## config.mk

```make
export PLATFORM = asap7
export DESIGN_NAME = dmem_arbiter
export DESIGN_NICKNAME = d
export VERILOG_FILES = /design/src/rtl/dmem_arbiter.sv
export SDC_FILE = /design/constraint.sdc
export NUM_CORES = 1
export LEC_CHECK = 0
export BUFFER_PORTS_ARGS = -buffer_cell BUFx2_ASAP7_75t_R
export CAP_MARGIN = 20
export CORE_ASPECT_RATIO = 1.75
export CORE_UTILIZATION = 26
export CORNER = TC
export CTS_CLUSTER_SIZE = 20
export DETAILED_ROUTE_END_ITERATION = 8
export PLACE_DENSITY = 0.5
export SLEW_MARGIN = 10
export SYNTH_ARGS = -nofsm -noshare
export SYNTH_HDL_FRONTEND = slang
export SYNTH_SLANG_ARGS = --single-unit
```

## constraint.sdc

```tcl
# times in ps, capacitances in fF
create_clock -name clk -period 475 [get_ports clk]
set_clock_uncertainty 10 [all_clocks]
set_input_delay 71.25 -clock clk [delete_from_list [all_inputs] [get_ports clk]]
set_output_delay 71.25 -clock clk [all_outputs]
set_load 5 [all_outputs]
```

## src/rtl/dmem_arbiter.sv

```systemverilog
// dmem_arbiter: shares the single-port dmem between the MIPS core (port C) and a
// host/loader port (port H). Sticky grant with a burst limit so neither side starves.
//
// Ports:
//   clk, reset                  clock; asynchronous active-low reset
//   c_req/c_we/c_addr/c_wdata   core request, write enable, byte address, write data
//   c_gnt                       core access accepted this cycle (combinational)
//   c_rvalid/c_rdata            core read data, valid the cycle after a read grant
//   h_*                         same set for the host port
//   mem_we/mem_a/mem_wd         to dmem.we / dmem.a / dmem.wd
//   mem_rd                      from dmem.rd (combinational read)
//   owner                       last granted port (0 = core, 1 = host)
//   err                         one-cycle pulse after a rejected access
//
// Optional feature: define DMEM_ARB_ADDR_CHECK_EN to reject granted accesses whose word
// address addr[15:1] is >= DEPTH (write suppressed, rvalid with zero data, err pulse).

module dmem_arbiter #(
  parameter int unsigned BURST_MAX = 4,
  parameter int unsigned DEPTH     = 64
) (
  input  logic        clk,
  input  logic        reset,
  input  logic        c_req,
  input  logic        c_we,
  input  logic [15:0] c_addr,
  input  logic [15:0] c_wdata,
  output logic        c_gnt,
  output logic        c_rvalid,
  output logic [15:0] c_rdata,
  input  logic        h_req,
  input  logic        h_we,
  input  logic [15:0] h_addr,
  input  logic [15:0] h_wdata,
  output logic        h_gnt,
  output logic        h_rvalid,
  output logic [15:0] h_rdata,
  output logic        mem_we,
  output logic [15:0] mem_a,
  output logic [15:0] mem_wd,
  input  logic [15:0] mem_rd,
  output logic        owner,
  output logic        err
);

  typedef enum logic [1:0] {StIdle, StOwnC, StOwnH} state_e;

  localparam logic [3:0] BurstMax = 4'(BURST_MAX);

  state_e      state_q, state_d;
  logic [3:0]  burst_cnt_q, burst_cnt_d;
  logic        owner_q, owner_d;
  logic        c_gnt_raw, h_gnt_raw;
  logic [3:0]  cnt_inc;
  logic        under_limit;

  logic        any_gnt;
  logic        sel_we;
  logic [15:0] sel_addr;
  logic [15:0] sel_wd;
  logic        oob;

  logic        c_rvalid_q, h_rvalid_q, err_q;
  logic [15:0] c_rdata_q, h_rdata_q;

  assign cnt_inc     = (burst_cnt_q == 4'hf) ? 4'hf : burst_cnt_q + 4'd1;
  assign under_limit = (burst_cnt_q < BurstMax);

  // Arbitration: grant and next state derived from current owner and both requests.
  always_comb begin
    c_gnt_raw   = 1'b0;
    h_gnt_raw   = 1'b0;
    state_d     = state_q;
    burst_cnt_d = burst_cnt_q;
    unique case (state_q)
      StIdle: begin
        if (c_req) begin
          c_gnt_raw   = 1'b1;
          state_d     = StOwnC;
          burst_cnt_d = 4'd1;
        end else if (h_req) begin
          h_gnt_raw   = 1'b1;
          state_d     = StOwnH;
          burst_cnt_d = 4'd1;
        end
      end
      StOwnC: begin
        if (c_req && (under_limit || !h_req)) begin
          c_gnt_raw   = 1'b1;
          burst_cnt_d = cnt_inc;
        end else if (h_req) begin
          h_gnt_raw   = 1'b1;
          state_d     = StOwnH;
          burst_cnt_d = 4'd1;
        end else begin
          state_d     = StIdle;
          burst_cnt_d = 4'd0;
        end
      end
      StOwnH: begin
        if (h_req && (under_limit || !c_req)) begin
          h_gnt_raw   = 1'b1;
          burst_cnt_d = cnt_inc;
        end else if (c_req) begin
          c_gnt_raw   = 1'b1;
          state_d     = StOwnC;
          burst_cnt_d = 4'd1;
        end else begin
          state_d     = StIdle;
          burst_cnt_d = 4'd0;
        end
      end
      default: begin
        state_d     = StIdle;
        burst_cnt_d = 4'd0;
      end
    endcase
  end

  // Grants are gated by reset so nothing reaches dmem while reset is held low.
  assign c_gnt   = c_gnt_raw & reset;
  assign h_gnt   = h_gnt_raw & reset;
  assign any_gnt = c_gnt | h_gnt;

  always_comb begin
    owner_d = owner_q;
    if (c_gnt) begin
      owner_d = 1'b0;
    end else if (h_gnt) begin
      owner_d = 1'b1;
    end
  end

  // With no grant the core's address/data sit on the bus (we is still held low).
  assign sel_we   = h_gnt ? h_we    : c_we;
  assign sel_addr = h_gnt ? h_addr  : c_addr;
  assign sel_wd   = h_gnt ? h_wdata : c_wdata;

`ifdef DMEM_ARB_ADDR_CHECK_EN
  assign oob = any_gnt && ({17'b0, sel_addr[15:1]} >= DEPTH);
`else
  assign oob = 1'b0;
`endif

  assign mem_we = any_gnt & sel_we & ~oob;
  assign mem_a  = sel_addr;
  assign mem_wd = sel_wd;

  always_ff @(posedge clk or negedge reset) begin
    if (!reset) begin
      state_q     <= StIdle;
      burst_cnt_q <= 4'd0;
      owner_q     <= 1'b0;
    end else begin
      state_q     <= state_d;
      burst_cnt_q <= burst_cnt_d;
      owner_q     <= owner_d;
    end
  end

  // Read return path. A rejected access returns zero data with rvalid, even for writes.
  always_ff @(posedge clk or negedge reset) begin
    if (!reset) begin
      c_rvalid_q <= 1'b0;
      h_rvalid_q <= 1'b0;
      c_rdata_q  <= 16'h0000;
      h_rdata_q  <= 16'h0000;
      err_q      <= 1'b0;
    end else begin
      c_rvalid_q <= c_gnt & (~c_we | oob);
      h_rvalid_q <= h_gnt & (~h_we | oob);
      err_q      <= oob;
      if (c_gnt && oob) begin
        c_rdata_q <= 16'h0000;
      end else if (c_gnt && !c_we) begin
        c_rdata_q <= mem_rd;
      end
      if (h_gnt && oob) begin
        h_rdata_q <= 16'h0000;
      end else if (h_gnt && !h_we) begin
        h_rdata_q <= mem_rd;
      end
    end
  end

  assign c_rvalid = c_rvalid_q;
  assign h_rvalid = h_rvalid_q;
  assign c_rdata  = c_rdata_q;
  assign h_rdata  = h_rdata_q;
  assign owner    = owner_q;
  assign err      = err_q;

endmodule

```

# [Word-level counts from Yosys, hierarchy flattened]
# Cells that the tools add are included.
[classes] add_sub_neg=1 order_cmp=1 n_eq_ne=6 n_mux=29 bitwise_logic=8 reduce_logical=13
[ops] op="$mux W16" n=2
[ops] op="$mux W4" n=5
[ops] op="$mux W1" n=13
[ops] op="$pmux W4 S3" n=1
[ops] op="$mux W2" n=5
[ops] op="$pmux W1 S3" n=2
[ops] op="$pmux W2 S3" n=1
[ops] op="$and A1 B1 Y1" n=5
[ops] op="$add A4 B1 Y4 const B" n=1
[ops] op="$eq A4 B4 Y1 const B" n=1
[ops] op="$logic_and A1 B1 Y1" n=4
[ops] op="$logic_not A1 Y1" n=4
[ops] op="$lt A4 B3 Y1 const B" n=1
[ops] op="$ne A2 B2 Y1 const B" n=2
[ops] op="$ne A3 B3 Y1 const B" n=1
[ops] op="$reduce_and A3 Y1" n=1
[ops] op="$eq A2 B1 Y1 const B" n=1
[ops] op="$eq A2 B2 Y1 const B" n=1
[ops] op="$logic_not A2 Y1" n=1
[ops] op="$logic_or A1 B1 Y1" n=2
[ops] op="$not A1 Y1" n=2
[ops] op="$reduce_bool A2 Y1" n=1
[ops] op="$or A1 B1 Y1" n=1
[word_totals] reg_bits=41

# [Logic depth before layout (Yosys ltp)]
# Gate-level depths: netlist (run 1).
[logic_depth] word_depth=8 ltp_mapped=8 mapped_depth_nobuf=5

# [Worst setup path before layout (run 1)]
# Ideal clock, no wire load.
[synth_path] path_kind="reg-to-output" startpoint="reg burst_cnt_q[2]" endpoint="out mem_a[12]" arrival_time_ps=268.3 slack_ps=125.5 path_stages_with_launch=7 path_cell_list="DFFASRHQNx1 > BUFx4f > NAND2x1 > AOI211x1 > NAND2x1 > BUFx2 > AO21x1"
[synth_between] elab_chain_len=7 elab_cells_between_ends=10 classes_between="order compare (1); mux (4); bitwise (1); reduce/logical (4)"
[synth_lines] item="start, declared" line="51" text="logic [3:0] burst_cnt_q, burst_cnt_d;"
[synth_lines] item="start signal, assigned" line="156" text="burst_cnt_q <= burst_cnt_d;"
[synth_lines] item="$lt A4 B3 Y1 *" line="67" text="assign under_limit = (burst_cnt_q < BurstMax);"
[synth_lines] item="$logic_or A1 B1 Y1, on equally long branches" line="101, 88"
[synth_lines] item="$logic_and A1 B1 Y1, on equally long branches" line="101, 88"
[synth_lines] item="$mux W1, on equally long branches" line="101, 88"
[synth_lines] item="$pmux W1 S3 *" line="75" text="unique case (state_q)"
[synth_lines] item="$and A1 B1 Y1 *" line="122" text="assign h_gnt = h_gnt_raw & reset;"
[synth_lines] item="$mux W16 *" line="136" text="assign sel_addr = h_gnt ? h_addr : c_addr;"
[synth_lines] item="end, declared" line="39" text="output logic [15:0] mem_a,"
# Every way passes the cells marked *; elsewhere a longest branch is shown, timed or not.

# [Worst setup path after layout (run 1)]
[layout_path] startpoint="reg burst_cnt_q[2]" endpoint="out mem_we"
[layout_between] elab_chain_len=8 elab_cells_between_ends=16 classes_between="order compare (1); mux (7); bitwise (4); reduce/logical (4)"
[layout_lines] item="$lt A4 B3 Y1 *" line="67"
[layout_lines] item="$logic_or A1 B1 Y1, on equally long branches" line="101, 88"
[layout_lines] item="$logic_and A1 B1 Y1, on equally long branches" line="101, 88"
[layout_lines] item="$mux W1, on equally long branches" line="101, 88"
[layout_lines] item="$pmux W1 S3" line="75"
[layout_lines] item="$and A1 B1 Y1, on equally long branches" line="121, 122"
[layout_lines] item="$or A1 B1 Y1 / $mux W1 (equally long branches)" line="123, 135"
[layout_lines] item="$and A1 B1 Y1 *" line="145" text="assign mem_we = any_gnt & sel_we & ~oob;"
[layout_lines] item="end, declared" line="38" text="output logic mem_we,"
# Marks and branches as above.

==> results_dict.tcl, run 1 <==
set metrics [dict create \
    grt_pass1_vias 3171 \
    clk_latency_ps 56 \
    synthSimpleGateAreaFrac_pct 22.71 \
    nets 551 \
    fp.dieW_um 10.77 \
    dr_wl_m4_um 152 \
    syn2layout_area_growth_pct 45.88 \
    fin_crit_ps 428.2 \
    final_hold_viol_count 0 \
    syn_area_per_cell_um2 0.1268 \
    critPathCaptureType "output port" \
    finalSetupViolations 0 \
    netlist_top_cells_area "DFFASRHQNx1 44%, AO21x1 16%, AND3x1 9.3%" \
    startpoint_type "register" \
    num_vias 3143 \
    drtPass1Iterations 2 \
    p_leak_nw 33.83 \
    fin_crit_sh_pct 90.15 \
    layout_common_cells "155 x BUFx2, 63 x AO21x1, 45 x INVx1" \
    ir_drop_mv 1.619 \
    num_rows 56 \
    grt_overflow 0 \
    cts_buffers 5 \
    grt_first_pass_wirelength_mm 1.546 \
    synthCells 276 \
    postCtsSetupBuffers 0 \
    synth_seq_cells 41 \
    n_fill_cell 729 \
    synth_comb_area_leader "simple AND/OR/NAND/NOR gates" \
    outcome "finished clean" \
    p_per_area_mw_per_mm2 8357 \
    synth_fa_ha_area_share_pct 0 \
    wl_m3_um 424 \
    drtIter0Drc 43 \
    synth_compound_area_share_pct 22.17 \
    tightest_slew_ps 122.3 \
    ys.flop_type "DFFASRHQNx1" \
    m2_length_um 326 \
    drc 0 \
    maxCapViolCount 0 \
    portBuffers 155 \
    relSlewSlack_pct 61.79 \
    async_flop_share_pct 100.0 \
    initial_utilization_pct 26.62 \
    grt_max_degree 36 \
    layout_commonest_cell "BUFx2" \
    cts_resized 0 \
    finalMaxSlewViolations 0 \
    min_path_type "in2async" \
    worstPathArrival_ps 347 \
    wl_per_cell_um 1.642 \
    netlist.top_cell.by_area "DFFASRHQNx1" \
    synth_cell_types 27 \
    worstPathRequired_ps 394 \
    cp_max_fo 35 \
    synth_xor_area_share_pct 0 \
    fp.dieH_um 17.35 \
    criticalPathCategory "reg2out" \
    grt_usage_pct 6.411 \
    clkTransAtPathRegs_ps 24 \
    ys_seq_area_share_pct 44.42 \
    coreArea_um2 131.5 \
    wl_um 949 \
    htreeDepth 2 \
    rsz0062_at_grt "no" \
    hpwl_um 776.4 \
    setup_tns_ps 0 \
    yosys.area.top_type_share_pct 44.42 \
    clock-sinks 41 \
    drtAntennaViolNets 0 \
    io_pins 157 \
    max_freq_ghz 2.335 \
    cts_root_buf "BUFx4" \
    drive_gt1_share_pct 42.27 \
    syn_area_um2 34.99 \
    clockBufferDepth 2 \
    ctsHoldBuffers 0 \
    gp_congestion 0.5551 \
    die_area_um2 186.8 \
    synth-warning-count 1 \
    vias_per_cell 5.438 \
    whs_ps 3.811 \
    cts_tree "done" \
    diodes 0 \
]
## state kept, by name (all words and copies together), names as in the netlist
signal and cells:
c_rdata 16, h_rdata 16, burst_cnt_q 4, state_q 2, c_rvalid 1, h_rvalid 1
owner 1
## layout make-up
cell class | count | area [µm²] | area share, %
Multi-Input combinational cell | 169 | 15.70 | 30.76
Sequential cell | 41 | 15.54 | 30.45
Timing Repair Buffer | 161 | 11.88 | 23.28
Tap cell | 112 | 3.266 | 6.398
Inverter | 45 | 1.968 | 3.856
Tie cell | 42 | 1.837 | 3.599
Clock buffer | 6 | 0.6853 | 1.342
Clock inverter | 2 | 0.1604 | 0.3142
## synth_stat cells, drive strengths merged (3+ instances only)
| master | n |
|---|---|
| AO21 | 63 |
| INV | 45 |
| DFFASRHQN | 41 |
| AND3 | 37 |
| AND2 | 19 |
| BUF | 19 |
| NOR2 | 18 |
| NAND2 | 6 |
| OA21 | 4 |
| OR3 | 3 |
| OR4 | 3 |
## routing by layer
layer  track usage (%)  share of wire [%]
M7                   0                  0
M4               4.576                 16
M2               12.95                 34
M5               2.385                4.8
M6                   0                  0
M3               11.95                 45
## cells by family after synthesis
logic type      Yosys count
compound gates           79
buf+inv                  64
flops                    41
other cells               2
simple gates             90
## critical path, stage by stage (launching register included)
cell and delay (ps):
DFFASRHQNx1 88, NAND2x1 31, AOI211x1 28, BUFx3 46, AO22x1 38, AND2x2 19
BUFx2 27
## path summary, 6_finish.rpt
| kind | from | end | slack [ps] | cells past startpoint |
|---|---|---|---|---|
| min in group clk | mem_rd[1] | h_rdata[1] | 23 | 2 |
| hold / removal | reset | h_rvalid | 4 | 1 |
| setup / recovery | burst_cnt_q[2] | mem_we | 47 | 6 |
| max in group asynchronous | reset | c_rdata[1] | 374 | 2 |
| setup reg to reg | burst_cnt_q[2] | h_rdata[9] | 114 | 7 |
| hold reg to reg | owner | owner | 47 | 1 |
## report_power, final
part           internal (mW)  switching (mW)
logic                 0.0918           0.127
clock network         0.0280          0.0343
registers              0.126          0.0191
## metrics by stage
stage               utilization, %  setup WS [ps]  power [mW]  cells  cell area, µm²
global placement             38.19          109.7      0.3681    570           50.20
detailed placement           38.19          112.5      0.3689    570           50.20
floorplan                        -          125.5      0.3057    316           36.74
finish                       38.83          46.81      0.4266    578           51.04
global route                 38.83          29.05      0.4443    578           51.04
CTS                          38.83          47.35      0.4315    578           51.04
(Power assumes the default switching activity.)
==> inputs of run 2 (changes only) <==
--- a/config.mk
+++ b/config.mk
@@ -5,6 +5,7 @@
 export SDC_FILE = /design/constraint.sdc
 export NUM_CORES = 1
 export LEC_CHECK = 0
+export ABC_AREA = 1
 export BUFFER_PORTS_ARGS = -buffer_cell BUFx2_ASAP7_75t_R
 export CAP_MARGIN = 20
 export CORE_ASPECT_RATIO = 1.75
@@ -12,7 +13,7 @@
 export CORNER = TC
 export CTS_CLUSTER_SIZE = 20
 export DETAILED_ROUTE_END_ITERATION = 8
-export PLACE_DENSITY = 0.5
+export PLACE_DENSITY = 0.48
 export SLEW_MARGIN = 10
 export SYNTH_ARGS = -nofsm -noshare
 export SYNTH_HDL_FRONTEND = slang
==> results_dict.tcl, run 2 <==
set metrics [dict create \
    drive_gt1_share_pct 38.75 \
    ys_seq_area_share_pct 35.62 \
    pwr-share-seq_pct 28.2 \
    cp_max_fo 31 \
    clkTransAtPathRegs_ps 25 \
    worst_path_max_delay_cell "DFFASRHQNx1" \
    drtPass1Iterations 2 \
    syn_area_um2 43.64 \
    netlist_top_cells_area "DFFASRHQNx1 36%, OAI21x1 18%, NAND3x1 12%" \
    relSlewSlack_pct 55.66 \
    ys.flop_type "DFFASRHQNx1" \
    synthCells 332 \
    synth_seq_cells 41 \
    hpwl_um 954.7 \
    max_freq_ghz 2.222 \
    fin_crit_ps 450.0 \
    nets 614 \
    diodes 0 \
    syn_area_per_cell_um2 0.1314 \
    wl_mm 1.133 \
    num_vias 3421 \
    whs_ps 29.47 \
    drtAntennaViolNets 0 \
    worst_r2r_path_depth 9 \
    synth-warning-count 1 \
    clockPowerShare_pct 10.8 \
    comb_power_share_pct 61.0 \
    criticalPathCategory "reg2out" \
    layout_common_cells "155 x BUFx2, 74 x INVx1, 68 x OAI21x1" \
    drtIter0Drc 53 \
    async_flop_share_pct 100.0 \
    setup_tns_ps 0 \
    critPathCaptureType "output port" \
    clk_latency_ps 58 \
    p_sw_mw 0.3410 \
    grtUsagem2_pct 10.98 \
    final_hold_viol_count 0 \
    cpPeakStageDelay_ps 69 \
    p_per_area_mw_per_mm2 11130 \
    initial_utilization_pct 26.39 \
    worst_slack_ps 25.02 \
    finalNonFillerCells 655 \
    dp_cells 644 \
    dp_slack_ps 64.26 \
    crit_path_cell_trace "INVx2 -> NOR2x1 -> NAND2x1 -> INVx1 -> AOI21x1 -> AOI21x1 -> BUFx4f -> NAND2x1 -> OAI21x1 -> BUFx2" \
    gp_congestion 0.5635 \
    startpoint_type "register" \
    min_path_type "in2reg" \
    setup.worst_path.end "mem_wd[6]" \
    coreArea_um2 165.3 \
    tightest_slew_ps 141.9 \
    clock-sinks 41 \
    fp.dieW_um 11.79 \
    cts_buffers 5 \
    worstPathRequired_ps 394 \
    ir_drop_mv 3.928 \
    htreeDepth 2 \
    portBuffers 155 \
    fp.dieH_um 19.14 \
    synth_cell_types 26 \
    netlist.top_cell.by_area "DFFASRHQNx1" \
    finalSetupViolations 0 \
    drc 0 \
    yosysMostFrequentCell "INVx1" \
    yosys.area.top_type_share_pct 35.62 \
    grt_use_m4_pct 3.595 \
    gr-max-usage-layer "M3" \
    rsz0062_at_grt "no" \
    synth_common_cells "74 x INVx1, 68 x OAI21x1, 51 x NAND2x1" \
    r2r-start "state_q[1]" \
    internal-power_mw 0.3377 \
    die_area_um2 225.7 \
    fin_util_pct 36.88 \
    worstPathArrival_ps 369 \
    fin_crit_sh_pct 94.73 \
    crit_start "state_q[1]" \
    n_fill_cell 863 \
    finalMaxSlewViolations 0 \
    use_m3_pct 13.38 \
    grt_first_pass_wirelength_mm 1.778 \
    maxCapViolCount 0 \
    rr_endpoint "h_rdata[15]" \
    clockBufferDepth 2 \
    cts_root_buf "BUFx4" \
    io_pins 157 \
    layout_commonest_cell "BUFx2" \
    reg2reg_setup_slack_ps 155 \
    cts_tree "done" \
    grt_pass1_vias 3515 \
    p_leak_nw 40.78 \
    syn2layout_area_growth_pct 39.73 \
    swShare_pct 50.24 \
    worstHoldStart "mem_rd[0]" \
    vias_per_cell 5.223 \
    grt_max_degree 43 \
    grt_usage_pct 6.301 \
    num_rows 63 \
    grt_overflow 0 \
    outcome "finished clean" \
    wl_per_cell_um 1.730 \
]
run 2: changes by cell type after synthesis, moves of 18 or more:
cell,delta
AND2x2,-18
NAND2x1,+45
OAI21x1,+66
INVx1,+29
NAND3x1,+32
AND3x1,-36
AO21x1,-61
run 2: per-layer routing:
layer  vias up  routed length, µm
M6           0                  0
M7           -                  0
M4          69                142
M1        1366                  -
M5           0                 71
M3         206                581
M2        1780                338
run 2: timing repair:
action / in CTS / in global routing
gates cloned: 0 / 0
hold buffers: 0 / 0
pin swaps: 0 / 1
endpoints found under the setup margin: 5 / 22
gates resized for setup: 2 / 9
setup buffers: 0 / 3
run 2: kinds of logic (layout without fill, tap and decap cells):
group,after synthesis,in the layout,synth area share [%]
simple gates,104,104,28.13
buf+inv,99,256,13.03
compound gates,85,85,22.65
flops,41,41,35.62
other cells,2,42,0.2005
xor+xnor,1,1,0.3675
run 2: worst min path at each step:
stage / end / slack [ps] / cells after the start
3_5_place_dp: c_rdata[13] / 47 / 1
2_1_floorplan: burst_cnt_q[0] / 40 / 0
4_1_cts: h_rdata[0] / 29 / 3
5_1_grt: h_rdata[7] / 28 / 3
3_3_place_gp: c_rdata[6] / 47 / 1
6_report: h_rdata[0] / 29 / 3
run 2: area by class of cell:
class | instances | area (µm²) | area share [%]
Multi-Input combinational cell | 190 | 22.73 | 37.28
Sequential cell | 41 | 15.54 | 25.49
Timing Repair Buffer | 168 | 12.58 | 20.64
Tap cell | 126 | 3.674 | 6.026
Inverter | 80 | 3.601 | 5.906
Tie cell | 42 | 1.837 | 3.013
Clock buffer | 7 | 0.9185 | 1.506
Clock inverter | 1 | 0.08748 | 0.1435
run 2: per-stage QoR:
| step | power, mW | instance area (µm²) |
|---|---|---|
| finish | 0.6787 | 60.97 |
| floorplan | 0.5051 | 45.39 |
| detailed placement | 0.6061 | 59.21 |
| global placement | 0.6037 | 59.21 |
| global route | 0.7069 | 60.97 |
| CTS | 0.6794 | 60.24 |
run 2: worst max-delay path, delay by kind of cell (launching register included):
kind / cells / cell delay (ps)
buffers and inverters: 4 / 110
DFF: 1 / 69
and+or+nand+nor: 3 / 65
AOI/OAI and AO/OA: 3 / 55
run 2: power by group through the flow:
stage | combinational (mW) | sequential (mW) | clock (mW)
finish | 0.414 | 0.191 | 0.0734
global route | 0.434 | 0.194 | 0.0788
CTS | 0.412 | 0.192 | 0.0755
detailed placement | 0.410 | 0.196 | 0
global placement | 0.409 | 0.195 | 0
floorplan | 0.313 | 0.192 | 0
==> inputs of run 3 (changes only) <==
==> constraint.sdc (replaced) <==
# times in ps, capacitances in fF
create_clock -name clk -period 525 [get_ports clk]
set_clock_uncertainty 10 [all_clocks]
set_input_delay 78.75 -clock clk [delete_from_list [all_inputs] [get_ports clk]]
set_output_delay 78.75 -clock clk [all_outputs]
set_load 5 [all_outputs]
==> results_dict.tcl, run 3 (synthesis results as in run 2) <==
set metrics [dict create \
    cp_max_fo 51 \
    initial_utilization_pct 26.39 \
    portBuffers 155 \
    clkTransAtPathRegs_ps 25 \
    drtAntennaViolNets 0 \
    postCtsSetupBuffers 0 \
    clockBufferDepth 2 \
    worstPathRequired_ps 436 \
    whs_ps 37.95 \
    gp_congestion 0.5600 \
    dp_cells 640 \
    max_freq_ghz 2.079 \
    setup_tns_ps 0 \
    wl_mm 1.140 \
    num_rows 63 \
    grt_overflow 0 \
    cts_buffers 5 \
    ir_drop_mv 3.141 \
    drc 0 \
    wl_m3_um 595 \
    crit_path_cell_trace "INVx2 -> NOR2x1 -> NAND2x1 -> INVx1 -> AOI21x1 -> AOI21x1 -> BUFx10 -> NAND2x1 -> OAI21x1 -> BUFx2" \
    critPathCaptureType "output port" \
    htreeDepth 2 \
    nets 607 \
    layout_commonest_cell "BUFx2" \
    clk_latency_ps 57 \
    ctsHoldBuffers 0 \
    min_path_type "in2reg" \
    fin_util_pct 36.31 \
    grt_max_degree 52 \
    p_per_area_mw_per_mm2 10160 \
    cts_root_buf "BUFx4" \
    die_area_um2 225.7 \
    n_fill_cell 881 \
    fin_crit_ps 480.9 \
    criticalPathCategory "reg2out" \
    drive_gt1_share_pct 36.59 \
    crit_start "state_q[1]" \
    diodes 0 \
    maxCapViolCount 0 \
    num_vias 3431 \
    relSlewSlack_pct 29.38 \
    worstHoldStart "mem_rd[6]" \
    rsz0062_at_grt "no" \
    worstPathArrival_ps 392 \
    finalSetupViolations 0 \
    wl_per_cell_um 1.759 \
    grt_usage_pct 6.406 \
    tightest_slew_ps 226.0 \
    worst_path_max_delay_cell "DFFASRHQNx1" \
    syn2layout_area_growth_pct 37.59 \
    ff_latch_area_um2 15.54 \
    coreArea_um2 165.3 \
    grt_first_pass_wirelength_mm 1.813 \
    finalNonFillerCells 648 \
    drtIter0Drc 39 \
    finalMaxSlewViolations 0 \
    m2_length_um 342 \
    cpPeakStageDelay_ps 75 \
    r2r-start "burst_cnt_q[2]" \
    p_leak_nw 39.48 \
    cts_tree "done" \
    io_pins 157 \
    grt_pass1_vias 3601 \
    fin_crit_sh_pct 91.60 \
    vias_per_cell 5.295 \
    fp.dieH_um 19.14 \
    fp.dieW_um 11.79 \
    final_hold_viol_count 0 \
    cts_resized 0 \
    multi_input_area_um2 22.32 \
    drtPass1Iterations 3 \
    outcome "finished clean" \
    clock-sinks 41 \
    layout_common_cells "155 x BUFx2, 74 x INVx1, 68 x OAI21x1" \
    hpwl_um 935.3 \
    dr_wl_m4_um 137 \
    startpoint_type "register" \
]
==> run 3: area by class of cell <==
| cell class | instances | share of cell area, % |
|---|---|---|
| tie cells | 42 | 3.060 |
| inverters | 80 | 5.998 |
| well taps | 126 | 6.119 |
| clock buffers | 8 | 1.773 |
| repair buffers | 161 | 19.99 |
| multi-input cells | 190 | 37.18 |
| flip-flops and latches | 41 | 25.89 |
==> run 3: worst paths after layout <==
check | to | slack [ps] | depth (start not counted)
max | mem_wd[10] | 44 | 10
min | h_rdata[6] | 38 | 3
max reg2reg | c_rdata[13] | 170 | 8
min reg2reg | c_rdata[5] | 46 | 1
max in group asynchronous | burst_cnt_q[3] | 422 | 2
min in group asynchronous | c_rdata[7] | 48 | 2
==> run 3: worst max-delay path: cells and delay by family (launching register included) <==
kind | cells | cell delay (ps)
AO/OA/AOI/OAI | 3 | 54
buffers and inverters | 4 | 104
flip-flops | 1 | 75
AND/OR/NAND/NOR | 3 | 77
==> run 3: power by group <==
part | switching, mW | internal [mW]
registers | 0.0276 | 0.146
logic | 0.246 | 0.121
clock network | 0.0316 | 0.0379
total | 0.305 | 0.305
==> run 3: per-stage QoR <==
step	area (µm²)	setup WS (ps)	power [mW]
finish	60.04	44.08	0.6097
global route	60.04	30.05	0.6357
CTS	60.04	51.22	0.6174
detailed placement	58.98	119.5	0.5486
global placement	58.98	121.0	0.5463
floorplan	45.39	161.5	0.4570
==> run 3: layer usage <==
layer,up-vias,part of all wire (%),track usage (%)
M3,203,52,14.15
M2,1814,30,10.71
M4,62,12,3.684
M6,0,0,0
M7,-,0,0
M5,0,5.7,2.580
M1,1352,-,-
